--- src/rtl/har_pkg.sv ---
// Shared constants, FSM state encoding and small helpers for the HAR
// crossbar window feeder.
package har_pkg;

    localparam int IMG_SIZE     = 95;
    localparam int M            = 15;
    localparam int NUM_CLASSES  = 6;
    localparam int CLASS_W      = 4;
    localparam int VALID_CYCLES = 2;
    localparam int IDX_W        = $clog2(IMG_SIZE + 1);
    localparam int VCNT_W       = $clog2(VALID_CYCLES + 1);

    typedef enum logic [2:0] {
        FILL   = 3'd0,
        CLEAR  = 3'd1,
        DRIVE  = 3'd2,
        SETTLE = 3'd3,
        RESULT = 3'd4
    } state_e;

    // True when a window closed by the sample at write slot idx is not IMG_SIZE long.
    function automatic logic win_len_bad(input logic [IDX_W-1:0] idx);
        return ((IDX_W+1)'(idx) + (IDX_W+1)'(1)) != (IDX_W+1)'(IMG_SIZE);
    endfunction

endpackage

--- src/rtl/har_sample_buffer.sv ---
// Window register array: sequential write with a saturating index and a
// synchronous clear of every entry.
module har_sample_buffer
    import har_pkg::*;
(
    input  logic                clk,
    input  logic                rst,
    input  logic                we,
    input  logic                clr,
    input  logic signed [M:0]   din,
    output logic signed [M:0]   image [IMG_SIZE],
    output logic [IDX_W-1:0]    idx,
    output logic                full
);

    logic signed [M:0] image_q [IMG_SIZE];
    logic signed [M:0] image_d [IMG_SIZE];
    logic [IDX_W-1:0]  idx_q;
    logic [IDX_W-1:0]  idx_d;
    logic              full_s;

    assign full_s = (idx_q == IDX_W'(IMG_SIZE));

    // Next array contents: clear wins over write, writes past the end are dropped.
    always_comb begin
        image_d = image_q;
        idx_d   = idx_q;
        if (clr) begin
            for (int k = 0; k < IMG_SIZE; k++) begin
                image_d[k] = '0;
            end
            idx_d = '0;
        end else if (we && !full_s) begin
            image_d[idx_q] = din;
            idx_d          = idx_q + IDX_W'(1);
        end else begin
            idx_d = idx_q;
        end
    end

    // Array and index registers.
    always_ff @(posedge clk or negedge rst) begin
        if (!rst) begin
            for (int k = 0; k < IMG_SIZE; k++) begin
                image_q[k] <= '0;
            end
            idx_q <= '0;
        end else begin
            image_q <= image_d;
            idx_q   <= idx_d;
        end
    end

    assign image = image_q;
    assign idx   = idx_q;
    assign full  = full_s;

endmodule

--- src/rtl/har_window_feeder.sv ---
// Collects one feature window, sequences the crossbar (reset pulse, evaluate
// strobe, settle) and hands the captured class back on a result channel.
module har_window_feeder
    import har_pkg::*;
(
    input  logic                 clk,
    input  logic                 rst,
    input  logic                 s_valid,
    output logic                 s_ready,
    input  logic signed [M:0]    s_data,
    input  logic                 s_last,
    output logic signed [M:0]    image [IMG_SIZE],
    output logic                 V_valid,
    output logic                 mem_reset,
    input  logic [CLASS_W-1:0]   predicted_class,
    output logic                 res_valid,
    input  logic                 res_ready,
    output logic [CLASS_W-1:0]   res_class,
    output logic                 res_error,
    output logic [15:0]          win_count
);

    state_e              state_q, state_d;
    logic [VCNT_W-1:0]   vcnt_q, vcnt_d;
    logic                err_q, err_d;
    logic                s_ready_q, s_ready_d;
    logic                v_valid_q, v_valid_d;
    logic                mem_reset_q, mem_reset_d;
    logic                res_valid_q, res_valid_d;
    logic [CLASS_W-1:0]  res_class_q, res_class_d;
    logic                res_error_q, res_error_d;
    logic [15:0]         win_count_q, win_count_d;
    logic                buf_we_s, buf_clr_s, buf_full_s;
    logic [IDX_W-1:0]    buf_idx_s;
    logic                s_xfer_s, r_xfer_s;

    assign s_xfer_s = s_valid && s_ready_q;
    assign r_xfer_s = res_valid_q && res_ready;

    har_sample_buffer u_buf (
        .clk   (clk),
        .rst   (rst),
        .we    (buf_we_s),
        .clr   (buf_clr_s),
        .din   (s_data),
        .image (image),
        .idx   (buf_idx_s),
        .full  (buf_full_s)
    );

    // State and registered outputs.
    always_ff @(posedge clk or negedge rst) begin
        if (!rst) begin
            state_q     <= FILL;
            vcnt_q      <= '0;
            err_q       <= 1'b0;
            s_ready_q   <= 1'b1;
            v_valid_q   <= 1'b0;
            mem_reset_q <= 1'b0;
            res_valid_q <= 1'b0;
            res_class_q <= '0;
            res_error_q <= 1'b0;
            win_count_q <= 16'd0;
        end else begin
            state_q     <= state_d;
            vcnt_q      <= vcnt_d;
            err_q       <= err_d;
            s_ready_q   <= s_ready_d;
            v_valid_q   <= v_valid_d;
            mem_reset_q <= mem_reset_d;
            res_valid_q <= res_valid_d;
            res_class_q <= res_class_d;
            res_error_q <= res_error_d;
            win_count_q <= win_count_d;
        end
    end

    // Next-state logic, window error tracking and buffer control.
    always_comb begin
        state_d   = state_q;
        vcnt_d    = vcnt_q;
        err_d     = err_q;
        buf_we_s  = 1'b0;
        buf_clr_s = 1'b0;
        case (state_q)
            FILL: begin
                if (s_xfer_s) begin
                    buf_we_s = 1'b1;
                    err_d    = err_q | buf_full_s | (s_last && win_len_bad(buf_idx_s));
                    state_d  = s_last ? CLEAR : FILL;
                end else begin
                    state_d = FILL;
                end
            end
            CLEAR: begin
                vcnt_d  = '0;
                state_d = DRIVE;
            end
            DRIVE: begin
                if (vcnt_q == VCNT_W'(VALID_CYCLES - 1)) begin
                    state_d = SETTLE;
                end else begin
                    vcnt_d = vcnt_q + VCNT_W'(1);
                end
            end
            SETTLE: begin
                state_d = RESULT;
            end
            RESULT: begin
                if (r_xfer_s) begin
                    buf_clr_s = 1'b1;
                    err_d     = 1'b0;
                    state_d   = FILL;
                end else begin
                    state_d = RESULT;
                end
            end
            default: begin
                state_d = FILL;
            end
        endcase
    end

    // Output register inputs: strobes decoded from the upcoming state.
    always_comb begin
        s_ready_d   = (state_d == FILL);
        v_valid_d   = (state_d == DRIVE);
        mem_reset_d = (state_d == CLEAR);
        res_valid_d = res_valid_q;
        res_class_d = res_class_q;
        res_error_d = res_error_q;
        win_count_d = win_count_q;
        if (state_q == SETTLE) begin
            res_valid_d = 1'b1;
            res_class_d = predicted_class;
            res_error_d = err_q;
        end else if (state_q == RESULT && r_xfer_s) begin
            res_valid_d = 1'b0;
            win_count_d = win_count_q + 16'd1;
        end else begin
            res_valid_d = res_valid_q;
        end
    end

    assign s_ready   = s_ready_q;
    assign V_valid   = v_valid_q;
    assign mem_reset = mem_reset_q;
    assign res_valid = res_valid_q;
    assign res_class = res_class_q;
    assign res_error = res_error_q;
    assign win_count = win_count_q;

endmodule
--- config.mk ---
export PLATFORM = ihp-sg13g2
export DESIGN_NAME = har_window_feeder
export DESIGN_NICKNAME = d
export VERILOG_FILES = /design/src/rtl/har_pkg.sv /design/src/rtl/har_sample_buffer.sv /design/src/rtl/har_window_feeder.sv
export SDC_FILE = /design/constraint.sdc
export NUM_CORES = 2
export LEC_CHECK = 0
export BUFFER_PORTS_ARGS = -buffer_cell sg13g2_buf_4
export CORE_AREA = 18 18 512 515
export CTS_CLUSTER_SIZE = 6
export DETAILED_ROUTE_END_ITERATION = 8
export DIE_AREA = 0 0 530 533
export PLACE_DENSITY = 0.83
export SETUP_SLACK_MARGIN = 0.2
export SLEW_MARGIN = 20
export SYNTH_ARGS = -nofsm -noshare
export SYNTH_HDL_FRONTEND = slang
export SYNTH_HIERARCHICAL = 1
export SYNTH_SLANG_ARGS = --single-unit
--- constraint.sdc ---
create_clock -name clk -period 1.95 [get_ports clk]
set_input_delay 0.0975 -clock clk [delete_from_list [all_inputs] [get_ports clk]]
set_output_delay 0.0975 -clock clk [all_outputs]
set_load 0.02 [all_outputs]
==> flow_metrics.env <==
export IMPL_status="finished, violations left"
export IMPL_violations="max-fanout violations"
export IMPL_metal4_length_mm=56.2
export IMPL_cts_root_buf="buf_16"
export IMPL_total_power_mw=99.3
export IMPL_synthTopCellsByArea="dfrbpq_1 61%, nand3b_1 14%, o21ai_1 10%, buf_8 4.0%, mux2_1 2.0%"
export IMPL_clock_fmax_ghz=0.537
export IMPL_vias=66541
export IMPL_drc=0
export IMPL_ff2ff_path_depth=9
export IMPL_antenna_found_initial=3
export IMPL_wl_mm=475
export IMPL_numClockSinks=1558
export IMPL_max_slew_margin_pct=79.9
export IMPL_vdd_drop_max_mv=17.1
export IMPL_sw_frac_of_total_pct=20.9
export IMPL_end_kind="register"
export IMPL_finalHoldViolCount=0
export IMPL_antenna_left=0
export IMPL_htreeDepth=6
export IMPL_syn_area_um2=126000
export IMPL_drt_pass1_iterations=5
export IMPL_place_inst=7926
export IMPL_grt_pass1_vias=61335
export IMPL_wl_per_cell_um=56.7
export IMPL_drv_slew=0
export IMPL_p_int_mw=78.5
export IMPL_ys_warn_count=4
export IMPL_synth_top_area_share_pct=60.7
export IMPL_clk_latency_ns=0.50
export IMPL_first_iter_violations=8310
export IMPL_n_tap_cell=0
export IMPL_die_w_um=530
export IMPL_gp_congestion=0.688
export IMPL_syn_to_final_growth_pct=34.6
export IMPL_cp_arrival_ns=2.19
export IMPL_combPwrFrac_pct=12.6
export IMPL_crit_end="u_buf/image[123]"
export IMPL_row_count=131
export IMPL_metal3_length_mm=215
export IMPL_overflow=0
export IMPL_cts_tree="built"
export IMPL_nNetsFinal=8393
export IMPL_fin_util_pct=69.3
export IMPL_groute_usage_overall_pct=20.2
export IMPL_die_height_um=533
export IMPL_core_area_um2=244000
export IMPL_initial_core_util_pct=51.4
export IMPL_syn_inst=5652
export IMPL_drive_above_1_share_pct=31.8
export IMPL_cts_buffers=341
export IMPL_port_buffers=1569
export IMPL_drv_fanout=1
export IMPL_reg2reg_to="u_buf/image[123]"
export IMPL_stdcell_count=8380
export IMPL_p_seq_share_pct=48.6
export IMPL_ff_latch_area_um2=76300
export IMPL_period_share_pct=95.5
export IMPL_dieArea_um2=282000
export IMPL_critPathRequiredTime_ns=2.28
export IMPL_total_leakage_power_nw=6720
export IMPL_cp_start_kind="register"
export IMPL_syn_nets=5677
export IMPL_p_clk_share_pct=38.8
export IMPL_grt_pass1_wl_mm=626
export IMPL_synth_area_per_cell_um2=22.2
export IMPL_ys_ff_latch=1558
export IMPL_startpoint="res_valid"
export IMPL_power_density_nw_per_um2=587
export IMPL_yosysSeqAreaShare_pct=60.7
export IMPL_synth_most_common_cell="dfrbpq_1"
export IMPL_reg2reg_setup_slack_ns=0.09
export IMPL_tightestPinTransition_ns=0.505
export IMPL_hp_class="in2reg"
export IMPL_rsz0062_at_grt="yes"
export IMPL_clockBufferDepth=4
export IMPL_path_clk_slew_ns=0.03
export IMPL_highest_layer="Metal5"
export IMPL_ys_dominant_reg_cell="dfrbpq_1"
export IMPL_yosys_cell_types_count=35
export IMPL_multi_input_area_um2=37000
export IMPL_setup_violations=0
export IMPL_path_class="reg2reg"
export IMPL_power_net_switching_mw=20.8
export IMPL_routed_via_density=7.94
export IMPL_dpl_hpwl_mm=326
export IMPL_setup_tns_ns=0
export IMPL_worst_path_max_fanout=8
export IMPL_grt_max_degree=17
export IMPL_drv_cap=0
export IMPL_fin_skew_ns=0.0747
export IMPL_io_pin_count=1570
export IMPL_r2r_start="res_valid"
export IMPL_synth_largest_area_cell="dfrbpq_1"
export IMPL_n_fill_cell=8788
export IMPL_wirelength_metal2_mm=195
export IMPL_yosys_top_cells_count="1558 x dfrbpq_1, 1385 x nand3b_1, 1385 x o21ai_1, 240 x buf_1, 215 x buf_8"
export IMPL_finalCriticalPeriod_ns=1.86
==> critical path: stages, from the launching register on <==
cell and delay [ns]:
dfrbpq_1 0.23, nand2_1 0.17, nor3_2 0.19, buf_8 0.15
buf_1 0.15, buf_2 0.20, buf_1 0.16, buf_1 0.20
nand3b_1 0.17, o21ai_1 0.14
==> metal layers <==
metal | vias up | GRT usage, %
Metal5 | - | 0.845
Metal2 | 32959 | 44.4
Metal1 | 26674 | -
Metal4 | 517 | 3.28
Metal3 | 6391 | 33.3
==> flip-flops by register name, summed over array words and instances, names as in the netlist <==
signal and count:
u_buf/idx 7, res_class 4, vcnt_q 2, state_q 3
u_buf/image 1520, win_count 16, V_valid 1, mem_reset 1
err_q 1, s_ready 1, res_valid 1, res_error 1
==> metrics by stage <==
step           area, um^2  worst slack (ns)  hold slack (ns)
2_1_floorplan      126000             0.337            0.195
6_report           169000            0.0882            0.126
3_5_place_dp       151000           -0.0707            0.276
4_1_cts            168000             0.191          0.00580
5_1_grt            169000            0.0962           0.0541
3_3_place_gp       151000           0.00250            0.271
==> what timing repair did <==
item                                     CTS  global route
resized for setup                         67           169
pin swaps                                 15            30
setup buffers                             23            51
endpoints found under the hold margin     92             0
hold buffers                              25             0
endpoints found under the setup margin  1010           701
gates cloned                               0             0
==> power groups by stage <==
stage                     combinational, mW  clock, mW  sequential [mW]
final                                  12.5       38.5             48.2
after global routing                   13.0       39.3             48.3
after detailed placement               11.7          0             48.3
after global placement                 11.4          0             48.3
after CTS                              12.1       37.7             48.1
after floorplan                        4.53          0             49.0
==> final cells by class <==
| cell class | count | area share (%) |
|---|---|---|
| sequential | 1558 | 45.1 |
| timing repair buffer | 3151 | 23.5 |
| multi-input combinational | 3301 | 21.8 |
| clock buffer | 353 | 9.46 |
| inverter | 15 | 0.0515 |
| clock inverter | 1 | 0.00429 |
| antenna | 1 | 0.00322 |
==> cells in the final DEF, fill, tap and decap left out, types with 3 or more instances in the layout <==
cell | netlist | layout
or3_1 | 29 | 24
xor2_1 | 5 | 5
dfrbpq_1 | 1558 | 1555
xnor2_1 | 12 | 12
nor2b_1 | 165 | 164
and2_1 | 5 | 5
nor2_2 | 5 | 5
or3_2 | 0 | 5
or4_2 | 0 | 7
nand2_1 | 14 | 14
nand2b_1 | 19 | 12
buf_16 | 49 | 367
a21oi_1 | 9 | 9
mux2_2 | 12 | 12
buf_1 | 240 | 878
nand2_2 | 6 | 6
mux2_1 | 137 | 137
nor3_1 | 6 | 4
nand3b_1 | 1385 | 1385
dfrbpq_2 | 0 | 3
o21ai_1 | 1385 | 1385
buf_2 | 112 | 303
nand2b_2 | 4 | 11
nand4_1 | 18 | 18
and3_1 | 4 | 3
buf_4 | 162 | 1754
nor3_2 | 4 | 6
or4_1 | 41 | 34
nand3_1 | 18 | 18
nor2_1 | 6 | 6
inv_1 | 14 | 14
dlygate4sd3_1 | 0 | 25
buf_8 | 215 | 177
==> cell families after synthesis <==
logic type / after synthesis / share of synthesized area, %
buffers and inverters: 793 / 9.93
muxes: 149 / 2.17
AOI/OAI and AO/OA: 1396 / 10.1
and+or+nand+nor: 1739 / 16.9
DFF: 1558 / 60.7
xor gates and xnor gates: 17 / 0.196
==> worst min path at each step <==
stage / cells after the start / endpoint / from / slack (ns)
after global routing: 4 / u_buf/image[421] / s_data[5] / 0.05
after global placement: 1 / win_count[15] / win_count[15] / 0.27
final: 7 / u_buf/idx[0] / s_valid / 0.13
after floorplan: 0 / V_valid / rst / 0.19
after detailed placement: 1 / win_count[15] / win_count[15] / 0.28
after CTS: 7 / u_buf/idx[0] / s_valid / 0.006
Power figures use the tool's default switching activity.
